## config.mk

```make
export PLATFORM = ihp-sg13g2
export DESIGN_NAME = sram_port_arbiter_flat
export DESIGN_NICKNAME = d
export VERILOG_FILES = /design/src/rtl/sram_arb_pkg.sv /design/src/rtl/sram_port_arbiter_if.sv /design/src/rtl/sram_arb_rr.sv /design/src/rtl/sram_port_arbiter.sv /design/src/flat_wrapper.sv
export SDC_FILE = /design/constraint.sdc
export NUM_CORES = 1
export LEC_CHECK = 0
export CORE_MARGIN = 17
export CORE_UTILIZATION = 60
export CTS_CLUSTER_SIZE = 7
export DETAILED_ROUTE_END_ITERATION = 8
export DONT_BUFFER_PORTS = 1
export GPL_ROUTABILITY_DRIVEN = 1
export PLACE_DENSITY = 0.81
export SLEW_MARGIN = 20
export SYNTH_ARGS = -nofsm -noshare
export SYNTH_HDL_FRONTEND = slang
export SYNTH_HIERARCHICAL = 1
export SYNTH_SLANG_ARGS = --single-unit
```

## constraint.sdc

```tcl
create_clock -name HCLK -period 2.01 [get_ports HCLK]
set_input_delay 0 -clock HCLK [delete_from_list [all_inputs] [get_ports HCLK]]
set_output_delay 0 -clock HCLK [all_outputs]
set_load 0.02 [all_outputs]
```

## src/rtl/sram_arb_pkg.sv

```systemverilog
// Shared types and helpers for the SRAM port arbiter.
// The optional SRAM_ARB_LOCK_EN build adds grant locking; nothing here changes with it.
package sram_arb_pkg;

  localparam int unsigned MAX_REQ  = 4;
  localparam int unsigned DATA_W   = 32;
  localparam int unsigned BYTEEN_W = 4;

  typedef struct packed {
    logic       valid;
    logic [1:0] owner;
  } tag_t;

  // (base + off) mod n, for round-robin index walking.
  function automatic logic [1:0] rr_wrap(input logic [1:0] base, input int unsigned off,
                                         input int unsigned n);
    int unsigned sum;
    sum = 32'(base) + off;
    return 2'(sum % n);
  endfunction

endpackage

```

## src/rtl/sram_port_arbiter_if.sv

```systemverilog
// Requester, response and SRAM-side signals of the SRAM port arbiter.
// req_lock exists only when SRAM_ARB_LOCK_EN is defined.
interface sram_port_arbiter_if
  import sram_arb_pkg::*;
#(
  parameter int unsigned NUM_REQ    = 2,
  parameter int unsigned MEM_AWIDTH = 16
);
  logic [NUM_REQ-1:0]            req_valid;
  logic [NUM_REQ-1:0]            req_ready;
  logic [NUM_REQ-1:0]            req_write;
  logic [NUM_REQ*MEM_AWIDTH-1:0] req_addr;
  logic [NUM_REQ*BYTEEN_W-1:0]   req_byteen;
  logic [NUM_REQ*DATA_W-1:0]     req_wdata;
`ifdef SRAM_ARB_LOCK_EN
  logic [NUM_REQ-1:0]            req_lock;
`endif
  logic [NUM_REQ-1:0]            rsp_valid;
  logic [DATA_W-1:0]             rsp_rdata;
  logic                          mem_ren;
  logic                          mem_wen;
  logic [MEM_AWIDTH-1:0]         mem_addr;
  logic [BYTEEN_W-1:0]           mem_byteen;
  logic [DATA_W-1:0]             mem_wdata;
  logic [DATA_W-1:0]             mem_rdata;

  modport slave (
`ifdef SRAM_ARB_LOCK_EN
    input  req_lock,
`endif
    input  req_valid, req_write, req_addr, req_byteen, req_wdata, mem_rdata,
    output req_ready, rsp_valid, rsp_rdata, mem_ren, mem_wen, mem_addr, mem_byteen, mem_wdata
  );

  modport master (
`ifdef SRAM_ARB_LOCK_EN
    output req_lock,
`endif
    output req_valid, req_write, req_addr, req_byteen, req_wdata, mem_rdata,
    input  req_ready, rsp_valid, rsp_rdata, mem_ren, mem_wen, mem_addr, mem_byteen, mem_wdata
  );

endinterface

```

## src/rtl/sram_arb_rr.sv

```systemverilog
// Round-robin pointer and one-hot grant; a locked last winner keeps the grant.
// Lock is a plain input here; the top ties it low unless SRAM_ARB_LOCK_EN is defined.
module sram_arb_rr
  import sram_arb_pkg::*;
#(
  parameter int unsigned NUM_REQ = 2
) (
  input  logic               clk_i,
  input  logic               rst_i,
  input  logic [NUM_REQ-1:0] valid_i,
  input  logic [NUM_REQ-1:0] lock_i,
  output logic [NUM_REQ-1:0] gnt_o,
  output logic [1:0]         gnt_idx_o,
  output logic               gnt_vld_o
);

  logic [1:0] ptr_q, ptr_d;
  logic [1:0] last_q, last_d;
  logic       hold;
  logic [1:0] cand;

  always_comb begin
    hold      = 1'b0;
    gnt_o     = '0;
    gnt_idx_o = '0;
    gnt_vld_o = 1'b0;
    cand      = '0;
    ptr_d     = ptr_q;
    last_d    = last_q;

    for (int i = 0; i < NUM_REQ; i++) begin
      if (last_q == 2'(i)) hold = valid_i[i] & lock_i[i];
    end

    if (hold) begin
      gnt_idx_o = last_q;
      gnt_vld_o = 1'b1;
    end else begin
      for (int k = 0; k < NUM_REQ; k++) begin
        cand = rr_wrap(ptr_q, unsigned'(k), NUM_REQ);
        for (int i = 0; i < NUM_REQ; i++) begin
          if (!gnt_vld_o && cand == 2'(i) && valid_i[i]) begin
            gnt_vld_o = 1'b1;
            gnt_idx_o = cand;
          end
        end
      end
    end

    for (int i = 0; i < NUM_REQ; i++) begin
      if (gnt_vld_o && gnt_idx_o == 2'(i)) gnt_o[i] = 1'b1;
    end

    // A locked re-grant leaves the pointer where it was.
    if (gnt_vld_o && !hold) begin
      ptr_d  = rr_wrap(gnt_idx_o, 1, NUM_REQ);
      last_d = gnt_idx_o;
    end
  end

  always_ff @(posedge clk_i or posedge rst_i) begin
    if (rst_i) begin
      ptr_q  <= '0;
      last_q <= '0;
    end else begin
      ptr_q  <= ptr_d;
      last_q <= last_d;
    end
  end

endmodule

```

## src/rtl/sram_port_arbiter.sv

```systemverilog
// Shares one SRAM port between NUM_REQ requesters: registered issue stage plus read-tag pipe.
// Define SRAM_ARB_LOCK_EN to enable the req_lock grant-hold feature.
module sram_port_arbiter
  import sram_arb_pkg::*;
#(
  parameter int unsigned NUM_REQ    = 2,
  parameter int unsigned MEM_AWIDTH = 16,
  parameter int unsigned RD_LATENCY = 1
) (
  input  logic              HCLK,
  input  logic              HRESET,
  sram_port_arbiter_if.slave bus
);

  logic [NUM_REQ-1:0]    gnt;
  logic [1:0]            gnt_idx;
  logic                  gnt_vld;
  logic [NUM_REQ-1:0]    lock;

  logic                  sel_write;
  logic [MEM_AWIDTH-1:0] sel_addr;
  logic [BYTEEN_W-1:0]   sel_byteen;
  logic [DATA_W-1:0]     sel_wdata;

  logic                  mem_ren_q, mem_wen_q;
  logic [MEM_AWIDTH-1:0] mem_addr_q;
  logic [BYTEEN_W-1:0]   mem_byteen_q;
  logic [DATA_W-1:0]     mem_wdata_q;
  tag_t                  tag_q [RD_LATENCY+1];
  logic [NUM_REQ-1:0]    rsp_valid_q, rsp_valid_d;
  logic [DATA_W-1:0]     rsp_rdata_q;

`ifdef SRAM_ARB_LOCK_EN
  assign lock = bus.req_lock;
`else
  assign lock = '0;
`endif

  sram_arb_rr #(
    .NUM_REQ(NUM_REQ)
  ) u_rr (
    .clk_i    (HCLK),
    .rst_i    (HRESET),
    .valid_i  (bus.req_valid),
    .lock_i   (lock),
    .gnt_o    (gnt),
    .gnt_idx_o(gnt_idx),
    .gnt_vld_o(gnt_vld)
  );

  assign bus.req_ready = gnt;

  always_comb begin
    sel_write  = 1'b0;
    sel_addr   = '0;
    sel_byteen = '0;
    sel_wdata  = '0;
    for (int i = 0; i < NUM_REQ; i++) begin
      if (gnt_idx == 2'(i)) begin
        sel_write  = bus.req_write[i];
        sel_addr   = bus.req_addr[i*MEM_AWIDTH +: MEM_AWIDTH];
        sel_byteen = bus.req_byteen[i*BYTEEN_W +: BYTEEN_W];
        sel_wdata  = bus.req_wdata[i*DATA_W +: DATA_W];
      end
    end
  end

  // Tag at the last stage lines up with the cycle mem_rdata is valid.
  always_comb begin
    rsp_valid_d = '0;
    for (int i = 0; i < NUM_REQ; i++) begin
      if (tag_q[RD_LATENCY].valid && tag_q[RD_LATENCY].owner == 2'(i)) rsp_valid_d[i] = 1'b1;
    end
  end

  always_ff @(posedge HCLK or posedge HRESET) begin
    if (HRESET) begin
      mem_ren_q    <= 1'b0;
      mem_wen_q    <= 1'b0;
      mem_addr_q   <= '0;
      mem_byteen_q <= '0;
      mem_wdata_q  <= '0;
      for (int i = 0; i <= RD_LATENCY; i++) tag_q[i] <= '0;
      rsp_valid_q  <= '0;
      rsp_rdata_q  <= '0;
    end else begin
      mem_ren_q <= gnt_vld & ~sel_write;
      mem_wen_q <= gnt_vld & sel_write;
      if (gnt_vld) begin
        mem_addr_q   <= sel_addr;
        mem_byteen_q <= sel_byteen;
        mem_wdata_q  <= sel_wdata;
      end
      tag_q[0] <= '{valid: gnt_vld & ~sel_write, owner: gnt_idx};
      for (int i = 1; i <= RD_LATENCY; i++) tag_q[i] <= tag_q[i-1];
      rsp_valid_q <= rsp_valid_d;
      if (tag_q[RD_LATENCY].valid) rsp_rdata_q <= bus.mem_rdata;
    end
  end

  assign bus.mem_ren    = mem_ren_q;
  assign bus.mem_wen    = mem_wen_q;
  assign bus.mem_addr   = mem_addr_q;
  assign bus.mem_byteen = mem_byteen_q;
  assign bus.mem_wdata  = mem_wdata_q;
  assign bus.rsp_valid  = rsp_valid_q;
  assign bus.rsp_rdata  = rsp_rdata_q;

endmodule

```

## src/flat_wrapper.sv

```systemverilog
// flat-port wrapper written by rule: the top's interface ports become plain ports
module sram_port_arbiter_flat import sram_arb_pkg::*;
#(
  parameter int unsigned NUM_REQ    = 2,
  parameter int unsigned MEM_AWIDTH = 16,
  parameter int unsigned RD_LATENCY = 1
)
  (HCLK, HRESET, bus_req_valid, bus_req_write, bus_req_addr, bus_req_byteen, bus_req_wdata, bus_mem_rdata, bus_req_ready, bus_rsp_valid, bus_rsp_rdata, bus_mem_ren, bus_mem_wen, bus_mem_addr, bus_mem_byteen, bus_mem_wdata);
  sram_port_arbiter_if #(.NUM_REQ(NUM_REQ), .MEM_AWIDTH(MEM_AWIDTH)) bus_i ();
  input  logic HCLK;
  input  logic HRESET;
  input wire logic [$bits(bus_i.req_valid)-1:0] bus_req_valid;
  input wire logic [$bits(bus_i.req_write)-1:0] bus_req_write;
  input wire logic [$bits(bus_i.req_addr)-1:0] bus_req_addr;
  input wire logic [$bits(bus_i.req_byteen)-1:0] bus_req_byteen;
  input wire logic [$bits(bus_i.req_wdata)-1:0] bus_req_wdata;
  input wire logic [$bits(bus_i.mem_rdata)-1:0] bus_mem_rdata;
  output wire logic [$bits(bus_i.req_ready)-1:0] bus_req_ready;
  output wire logic [$bits(bus_i.rsp_valid)-1:0] bus_rsp_valid;
  output wire logic [$bits(bus_i.rsp_rdata)-1:0] bus_rsp_rdata;
  output wire logic [$bits(bus_i.mem_ren)-1:0] bus_mem_ren;
  output wire logic [$bits(bus_i.mem_wen)-1:0] bus_mem_wen;
  output wire logic [$bits(bus_i.mem_addr)-1:0] bus_mem_addr;
  output wire logic [$bits(bus_i.mem_byteen)-1:0] bus_mem_byteen;
  output wire logic [$bits(bus_i.mem_wdata)-1:0] bus_mem_wdata;
  assign bus_i.req_valid = bus_req_valid;
  assign bus_i.req_write = bus_req_write;
  assign bus_i.req_addr = bus_req_addr;
  assign bus_i.req_byteen = bus_req_byteen;
  assign bus_i.req_wdata = bus_req_wdata;
  assign bus_i.mem_rdata = bus_mem_rdata;
  assign bus_req_ready = bus_i.req_ready;
  assign bus_rsp_valid = bus_i.rsp_valid;
  assign bus_rsp_rdata = bus_i.rsp_rdata;
  assign bus_mem_ren = bus_i.mem_ren;
  assign bus_mem_wen = bus_i.mem_wen;
  assign bus_mem_addr = bus_i.mem_addr;
  assign bus_mem_byteen = bus_i.mem_byteen;
  assign bus_mem_wdata = bus_i.mem_wdata;
  sram_port_arbiter #(.NUM_REQ(NUM_REQ), .MEM_AWIDTH(MEM_AWIDTH), .RD_LATENCY(RD_LATENCY)) u_core (.HCLK(HCLK), .HRESET(HRESET), .bus(bus_i));
endmodule
```

==> out/metrics.yaml, run 1 <==
status: "finished with violations"
violations: "fanout limit"
p_per_area_nw_per_um2: 443.4
diodes: 0
avgSynthCellArea_um2: 23.97
min_to: "u_core/tag_q[3]"
p_seq_frac: 0.632
gp_congestion: 0.5951
cts_resized: 0
tritoncts.num_buffers: 17
cts_setup_buffers: 0
synthCells: 337
io_buffer_count: 0
row_count: 30
synth_cell_type_count: 21
max_slew_margin: 0.9056
cts.htree.levels: 4
hpwl_um: 12770
p_sw_frac: 0.1886
critical_path.startpoint_type: "flop"
vdd.ir_drop.worst_uv: 6401
drt_iter0_drc: 180
synthesis.area_um2: 8080
n_tap_cell: 0
hold_viol_final: 0
timing.fmax_mhz: 542.8
period_share: 0.9166
finClkSkew_ns: 0.006174
metal3WireLength_um: 8363
yosysTopAreaCellShare: 0.5760
die_x_um: 150.0
start_util: 0.6159
critPathArrivalTime_ns: 2.06
r2r-start: "u_core/u_rr/ptr_q[0]"
cts.sinks: 95
antenna_found_initial: 0
rsz0062_at_grt: "false"
postPlaceCellArea_um2: 7956
critPathKind: "reg2reg"
ys_seq_area_frac: 0.5760
cts_tree: "done"
p_clk_frac: 0.226
grt_pass1_wl_um: 27580
totalWireLength_um: 20990
viasPerCell: 6.398
drcViolationCount: 0
report.final.slew_viol_count: 0
worst_slew_pin_slew_ns: 0.2366
dieArea_um2: 22510
die_h_um: 150.0
clk_path_buf_depth: 2
grt_pass1_vias: 3307
fin_crit_ns: 1.842
clk_pin_slew_ns: 0.04
fin_util: 0.8136
fin_setup_tns_ns: 0
r2r_end: "u_core/bus.mem_byteen[1]"
drtAntennaViolNets: 0
setup_viol: 0
crit_path_max_fanout: 8
grt_max_degree: 17
finalNetCount: 663
p_int_mw: 3.840
p_comb_frac: 0.142
reg2reg_depth: 8
vias: 3327
synth_area_leaders: "dfrbpq_1, mux2_1, a21o_1"
endpoint_kind: "flop"
yosys.area.top_type: "dfrbpq_1"
hold_ws_ns: 0.06998
wire_per_inst_um: 40.36
min-delay-start: "bus_req_valid[1]"
cp_data_required_time_ns: 2.23
clock_latency_ns: 0.33
cap_viol_max_count: 0
p_leak_nw: 273.4
ff2ff_setup_slack_ns: 0.17
drv_fanout: 1
drive_gt1_frac: 0.04423
wl_metal2_um: 12000
cts_root_buf: "buf_4"
whs_path_depth: 2
core_area_um2: 13120
ios: 232
grt_use_total: 0.1141
overflow: 0
wl_metal4_um: 617
area_growth_pct: 32.09
synth_seq_cells: 95
drt_first_pass_iters: 4
switchingPower_mw: 0.8923
final_area_um2: 10670
hold_class: "in2reg"
synth_warnings: 5
## state kept, by name (all words and copies together) (netlist names)
name	cells
u_core/bus.mem_wen	1
u_core/tag_q	6
u_core/bus.mem_wdata	32
u_core/bus.rsp_rdata	32
u_core/u_rr/last_q	1
u_core/bus.mem_byteen	4
u_core/u_rr/ptr_q	1
u_core/bus.mem_addr	16
u_core/bus.rsp_valid	2
## cell usage after synthesis
| library cell | n |
|---|---|
| a21o_1 | 52 |
| a21oi_1 | 4 |
| a22oi_1 | 1 |
| and2_1 | 2 |
| and3_1 | 1 |
| buf_1 | 7 |
| buf_16 | 5 |
| buf_2 | 4 |
| buf_8 | 8 |
| dfrbpq_1 | 95 |
| inv_1 | 6 |
| mux2_1 | 85 |
| nand2_1 | 1 |
| nand2b_1 | 3 |
| nand3_1 | 1 |
| nor2_1 | 1 |
| nor2b_1 | 55 |
| nor2b_2 | 1 |
| o21ai_1 | 2 |
| tielo | 2 |
| xnor2_1 | 1 |
## area by class of cell
type | instances | area (µm²)
clock buffer | 17 | 391.9
clock inverter | 1 | 5.443
fill | 389 | 2446
inverter | 6 | 32.66
multi-input combinational | 210 | 2876
sequential | 95 | 4654
tie | 5 | 36.29
timing repair buffer | 186 | 2676
## layout by cell type, fill, tap and decap left out
master and count:
mux2_1 85, buf_1 39, buf_8 18, nand3_1 1
a21o_1 52, nor2_1 1, nor2b_1 55, buf_2 3
and3_1 1, inv_1 7, a21oi_1 4, nand2b_1 3
xnor2_1 1, and2_1 2, tielo 5, dfrbpq_1 95
nand2_1 1, buf_4 1, nor2b_2 1, a22oi_1 1
o21ai_1 2, dlygate4sd3_1 142
## kinds of logic (layout without fill, tap and decap cells)
logic type / Yosys count / in the layout / share of synthesized area
AND/OR/NAND/NOR: 65 / 65 / 0.07343
other: 2 / 5 / 0.001797
AO/OA/AOI/OAI: 59 / 59 / 0.08982
multiplexers: 85 / 85 / 0.1909
flip-flops: 95 / 95 / 0.5760
XOR/XNOR: 1 / 1 / 0.001797
buffers and inverters: 30 / 210 / 0.06625
## how the worst max path moves through the flow
stage	cells past startpoint	to	from	slack, ns
6_report	8	u_core/bus.mem_byteen[1]	u_core/u_rr/ptr_q[0]	0.17
5_1_grt	8	u_core/bus.mem_byteen[1]	u_core/u_rr/ptr_q[0]	0.07
4_1_cts	8	u_core/bus.mem_byteen[2]	u_core/u_rr/ptr_q[0]	0.22
3_5_place_dp	7	u_core/bus.mem_addr[0]	u_core/u_rr/ptr_q[0]	0.60
3_3_place_gp	7	u_core/bus.mem_wdata[29]	u_core/u_rr/ptr_q[0]	0.67
2_1_floorplan	1	u_core/bus.mem_addr[0]	HRESET	0.20
## power groups by stage
stage	sequential (mW)	clock, mW	combinational (mW)
detailed placement	3.01	0	0.404
floorplan	2.97	0	0.388
global route	3.01	1.16	0.710
global placement	3.01	0	0.392
finish	2.99	1.07	0.671
CTS	2.99	1.07	0.571
## critical path, cell delays in order, from the launching register on
cell and delay (ns):
dfrbpq_1 0.22, nand2b_1 0.12, nand3_1 0.06, and2_1 0.19, buf_2 0.17, buf_1 0.23, mux2_1 0.22, dlygate4sd3_1 0.39
a21o_1 0.13
## through the flow
step	cells	total power, mW	worst slack (ns)
after floorplan	340	3.357	0.1973
after global placement	360	3.399	0.6699
after detailed placement	360	3.415	0.6028
after CTS	480	4.625	0.2221
after global routing	520	4.876	0.06501
final	520	4.732	0.1677
## repair_timing
item	CTS	global route
hold buffers	102	40
endpoints found under the hold margin	91	20
setup endpoints to repair	0	0
## routing by layer
layer,global-route usage,share of wire
Metal2,0.3086,0.57
Metal3,0.1643,0.40
Metal4,0,0.029
Metal5,0,0
(Power assumes the default switching activity.)
==> inputs of run 2 (changes only) <==
--- a/config.mk
+++ b/config.mk
@@ -5,7 +5,7 @@
 export SDC_FILE = /design/constraint.sdc
 export NUM_CORES = 1
 export LEC_CHECK = 0
-export CORE_MARGIN = 17
+export CORE_MARGIN = 30
 export CORE_UTILIZATION = 60
 export CTS_CLUSTER_SIZE = 7
 export DETAILED_ROUTE_END_ITERATION = 8
==> run 2 against run 1 <==
The run still ends with fanout limit unresolved; largest power group unchanged; critical path depth stayed put; power hardly changed; routed wire length is 13% higher; worst hold slack worse by 0.015 ns; clock-buffer cell count stayed put; combinational power is 1% lower; first-iteration DRC count is 7.8% higher; non-clock buffer count stayed put; die area is 38% higher; critical path type unchanged; cell area is 0.27% lower.
==> out/metrics.yaml, run 2 (synthesized netlist as in run 1, its figures left out) <==
status: "finished with violations"
violations: "fanout limit"
row_count: 30  # unchanged
top_usage_layer: "Metal2"
vdd.ir_drop.worst_uv: 13890  # +120%
area_growth_pct: 31.73
drt_first_pass_iters: 4  # unchanged
worst_slew_pin_slew_ns: 0.2385  # +0.001894 ns
fin_setup_tns_ns: 0  # unchanged
drt_iter0_drc: 194  # +7.8%
finalNetCount: 663  # unchanged
wl_metal4_um: 747  # +21%
multi_input_comb_area_um2: 2876  # unchanged
clk_pin_slew_ns: 0.04  # about the same
tritoncts.num_buffers: 17  # unchanged
cp_data_required_time_ns: 2.23  # about the same
r2r-start: "u_core/u_rr/ptr_q[0]"
drv_fanout: 1  # unchanged
clock_latency_ns: 0.34  # about the same
cap_viol_max_count: 0  # unchanged
critPathKind: "reg2reg"
report.final.slew_viol_count: 0  # unchanged
die_x_um: 176.0  # +17%
core_area_um2: 13120  # unchanged
gp_congestion: 0.6064  # +1.9%
p_leak_nw: 273.1  # about the same
reg2reg_depth: 8  # unchanged
cts_tree: "done"
n_tap_cell: 0  # unchanged
final_area_um2: 10640  # -0.27%
crit_path_max_fanout: 8  # unchanged
fin_crit_ns: 1.928  # +0.08564 ns
cts.sinks: 95  # unchanged
critical_path.startpoint_type: "flop"
cts.htree.levels: 4  # unchanged
metal4_usage: 0  # unchanged
finClkSkew_ns: 0.006746  # +0.0005720 ns
num-fill-cells: 407  # +4.6%
metal3WireLength_um: 10050  # +20%
final_cell_mix: "dlygate4sd3_1, dfrbpq_1, mux2_1"
diodes: 0  # unchanged
critPathArrivalTime_ns: 2.15  # +0.09 ns
endpoint_kind: "flop"
overflow: 0  # unchanged
vias: 3387  # +1.8%
clk_path_buf_depth: 2  # unchanged
max_slew_margin: 0.9049  # about the same
totalWireLength_um: 23680  # +13%
viasPerCell: 6.513  # +1.8%
regArea_um2: 4654  # unchanged
ff2ff_setup_slack_ns: 0.08  # -0.09 ns
hold_ws_ns: 0.05545  # -0.01453 ns
wire_per_inst_um: 45.54  # +13%
antenna_found_initial: 0  # unchanged
dieArea_um2: 30990  # +38%
drtAntennaViolNets: 0  # unchanged
grt_pass1_vias: 3288  # -0.57%
postPlaceCellArea_um2: 7923  # -0.41%
drive_gt1_frac: 0.04423  # unchanged
grt_pass1_wl_um: 30090  # +9.1%
cts_root_buf: "buf_4"
io_buffer_count: 0  # unchanged
final_common_cell: "dlygate4sd3_1"
metal3_usage: 0.1449  # -0.01938
r2r_end: "u_core/bus.mem_wdata[17]"
die_h_um: 176.0  # +17%
drcViolationCount: 0  # unchanged
grt_use_total: 0.09254  # -0.02152
start_util: 0.6159  # unchanged
hold_class: "in2async"
hpwl_um: 15870  # +24%
ios: 232  # unchanged
hold_viol_final: 0  # unchanged
grt_max_degree: 17  # unchanged
p_per_area_nw_per_um2: 444.7  # +0.28%
period_share: 0.9592  # +0.04261
fin_util: 0.8113  # -0.002213
metal2_usage: 0.2352  # -0.07341
setup_viol: 0  # unchanged
timing.fmax_mhz: 518.7  # -4.4%
wl_metal2_um: 12890  # +7.3%
## run 2: stage by stage
step / worst slack (ns) / power (mW) / cells
after detailed placement: 0.4803 / 3.421 / 360
after global placement: 0.5789 / 3.405 / 360
final: 0.08208 / 4.733 / 520
after CTS: 0.09449 / 4.637 / 480
after global routing: -0.001192 / 4.868 / 520
after floorplan: 0.1973 / 3.357 / 340
## run 2: repair_timing
item                                    in CTS  in global routing
endpoints found under the setup margin       0                  9
hold endpoints to repair                    90                 20
resized for setup                            0                  2
hold buffers                               102                 40
setup buffers                                0                  0
## run 2: final cells by class
type | count | share of cell area
clock buffers | 17 | 0.03682
clock inverters | 1 | 0.0005114
inverters | 6 | 0.003069
multi-input cells | 210 | 0.2702
flip-flops and latches | 95 | 0.4373
tie cells | 5 | 0.003409
repair buffers | 186 | 0.2487
## run 2: report_power, final
part / switching [mW] / total, mW / internal [mW]
Clock: 0.466 / 1.07 / 0.602
Sequential: 0.225 / 3.00 / 2.78
Combinational: 0.209 / 0.661 / 0.452
## run 2: metal layers
metal | part of all wire | vias up
Metal1 | - | 1596
Metal4 | 0.032 | 0
Metal2 | 0.54 | 1701
Metal3 | 0.42 | 90
Metal5 | 0 | -
## run 2: worst max path at each step
stage | from | end | slack [ns]
after floorplan | HRESET | u_core/bus.mem_addr[0] | 0.20
after global placement | u_core/u_rr/ptr_q[0] | u_core/bus.mem_wdata[19] | 0.58
after detailed placement | u_core/u_rr/ptr_q[0] | u_core/bus.mem_wdata[15] | 0.48
after CTS | u_core/u_rr/ptr_q[0] | u_core/bus.mem_wdata[18] | 0.09
after global routing | u_core/u_rr/ptr_q[0] | u_core/bus.mem_wdata[17] | -0.001
final | u_core/u_rr/ptr_q[0] | u_core/bus.mem_wdata[17] | 0.08
## run 2: worst max-delay path: stages (launching register included)
cell,delay [ns]
dfrbpq_1,0.22
nand2b_1,0.12
nand3_1,0.06
and2_1,0.19
buf_1,0.26
buf_2,0.22
mux2_1,0.20
dlygate4sd3_1,0.40
a21o_1,0.13
==> inputs of run 3 (changes only) <==
--- a/config.mk
+++ b/config.mk
@@ -12,6 +12,7 @@
 export DONT_BUFFER_PORTS = 1
 export GPL_ROUTABILITY_DRIVEN = 1
 export PLACE_DENSITY = 0.81
+export SETUP_SLACK_MARGIN = 0.3
 export SLEW_MARGIN = 20
 export SYNTH_ARGS = -nofsm -noshare
 export SYNTH_HDL_FRONTEND = slang
==> constraint.sdc (replaced) <==
create_clock -name HCLK -period 2.01 [get_ports HCLK]
set_input_delay 0 -clock HCLK [delete_from_list [all_inputs] [get_ports HCLK]]
set_output_delay 0 -clock HCLK [all_outputs]
set_load 0.01 [all_outputs]
==> run 3 against run 2 <==
The run still ends with fanout limit unresolved; clock power barely moved; power fell by 2.6%; cell count fell by 0.19%; clock-buffer cell count did not move; cell area rose by 0.22%; via count fell by 3.4%; sequential cell count did not move; clock skew fell by 0.0025 ns; global-route usage fell by 0.21 points; register-to-register slack improved by 0.28 ns; first-iteration DRC count rose by 4.6%.
==> out/metrics.yaml, run 3 (synthesized netlist as in run 1, its figures left out) <==
status: "finished with violations"
violations: "fanout limit"
io_buffer_count: 0  # unchanged
total_power_mw: 4.612  # -2.6%
hpwl_um: 15730  # -0.85%
fin_util: 0.8131  # +0.001798
dp_cells: 359  # -0.28%
die_h_um: 176.0  # unchanged
cts_root_buf: "buf_4"
finalNetCount: 662  # -0.15%
report.final.slew_viol_count: 0  # unchanged
final_common_cell: "dlygate4sd3_1"
area_growth_pct: 32.02
postPlaceCellArea_um2: 7947  # +0.30%
hold_viol_final: 0  # unchanged
diodes: 0  # unchanged
final_area_um2: 10670  # +0.22%
drtAntennaViolNets: 0  # unchanged
grt_pass1_vias: 3375  # +2.6%
max_slew_margin: 0.9012  # -0.003647
final_cell_mix: "dlygate4sd3_1, dfrbpq_1, mux2_1"
drcViolationCount: 0  # unchanged
row_count: 30  # unchanged
rsz0062_at_grt: "false"
drive_gt1_frac: 0.04624  # +0.002012
wl_metal2_um: 11760  # -8.8%
clock_latency_ns: 0.33  # about the same
crit_path_max_fanout: 8  # unchanged
overflow: 0  # unchanged
instances_no_fill: 519  # -0.19%
cp_data_required_time_ns: 2.23  # about the same
hold_class: "in2reg"
clk_pin_slew_ns: 0.03  # about the same
wire_per_inst_um: 43.14  # -5.3%
drt_iter0_drc: 203  # +4.6%
period_share: 0.8182  # -0.1409
die_x_um: 176.0  # unchanged
tritoncts.num_buffers: 17  # unchanged
wl_metal4_um: 704  # -5.8%
setup_viol: 0  # unchanged
worst_slack_ns: 0.3653  # +0.2833 ns
grt_use_total: 0.09039  # -0.002148
endpoint_kind: "flop"
p_per_area_nw_per_um2: 432.3  # -2.8%
metal3WireLength_um: 9932  # -1.2%
timing.fmax_mhz: 608.0  # +17%
cts.sinks: 95  # unchanged
hold_ws_ns: 0.06152  # +0.006074 ns
antenna_found_initial: 0  # unchanged
num-fill-cells: 410  # +0.74%
cap_viol_max_count: 0  # unchanged
viasPerCell: 6.306  # -3.2%
vias: 3273  # -3.4%
start_util: 0.6159  # unchanged
p_leak_nw: 271.0  # -0.78%
dp_worst_setup_slack_ns: 0.5221  # +0.04183 ns
fin_setup_tns_ns: 0  # unchanged
ios: 232  # unchanged
cts_tree: "done"
critPathKind: "reg2reg"
grt_pass1_wl_um: 29760  # -1.1%
grt_max_degree: 17  # unchanged
drt_first_pass_iters: 4  # unchanged
worst_slew_pin_slew_ns: 0.2476  # +0.009144 ns
critical_path.startpoint_type: "flop"
clk_path_buf_depth: 2  # unchanged
dieArea_um2: 30990  # unchanged
fin_crit_ns: 1.645  # -0.2833 ns
drv_fanout: 1  # unchanged
cts.htree.levels: 4  # unchanged
n_tap_cell: 0  # unchanged
finClkSkew_ns: 0.004227  # -0.002519 ns
vdd.ir_drop.worst_uv: 6367  # -54%
totalWireLength_um: 22390  # -5.5%
gp_congestion: 0.6101  # +0.61%
core_area_um2: 13120  # unchanged
critPathArrivalTime_ns: 1.86  # -0.29 ns
==> run 3: cell types whose count changed in the layout (fill, tap and decap cells not counted) <==
cell    before  now
and2_2       0    1
inv_1        7    6
inv_2        0    1
buf_2        5    2
and2_1       2    1
buf_8       16   18
==> run 3: worst paths after layout <==
kind	from	end	slack, ns	cells after the start
min reg2reg	u_core/tag_q[3]	u_core/tag_q[0]	0.19	0
max in group asynchronous	HRESET	u_core/bus.rsp_rdata[12]	1.14	5
min	bus_req_valid[1]	u_core/tag_q[3]	0.06	2
max reg2reg	u_core/u_rr/ptr_q[0]	u_core/bus.mem_wdata[21]	0.37	7
max	u_core/u_rr/ptr_q[0]	u_core/bus.mem_wdata[21]	0.37	7
min in group asynchronous	HRESET	u_core/u_rr/ptr_q[0]	0.25	2
==> run 3: layout make-up <==
cell class / count / area, µm² / area share
Sequential cell: 95 / 4654 / 0.4363
Tie cell: 5 / 36.29 / 0.003402
Timing Repair Buffer: 185 / 2667 / 0.2500
Inverter: 6 / 34.47 / 0.003232
Clock inverter: 1 / 5.443 / 0.0005103
Multi-Input combinational cell: 210 / 2878 / 0.2698
Clock buffer: 17 / 391.9 / 0.03674
==> run 3: power breakdown <==
group	internal [mW]	total [mW]	switching [mW]
clock network	0.601	1.04	0.443
logic	0.439	0.635	0.196
registers	2.78	2.93	0.153
==> run 3: timing repair <==
item,in CTS,in global routing
hold buffers,101,41
endpoints found under the hold margin,91,28
setup endpoints to repair,0,17
setup buffers,0,0
gates resized for setup,0,2
==> run 3: worst max-delay path: stages (launching register included) <==
cell	delay, ns
dfrbpq_1	0.22
nand2b_1	0.12
nand3_1	0.07
and2_2	0.18
buf_1	0.22
mux2_1	0.21
dlygate4sd3_1	0.40
a21o_1	0.12
==> run 3: routing by layer <==
metal | GRT usage | part of all wire | up-vias
Metal3 | 0.1459 | 0.44 | 70
Metal4 | 0 | 0.031 | 0
Metal1 | - | - | 1606
Metal5 | 0 | 0 | -
Metal2 | 0.2241 | 0.52 | 1597
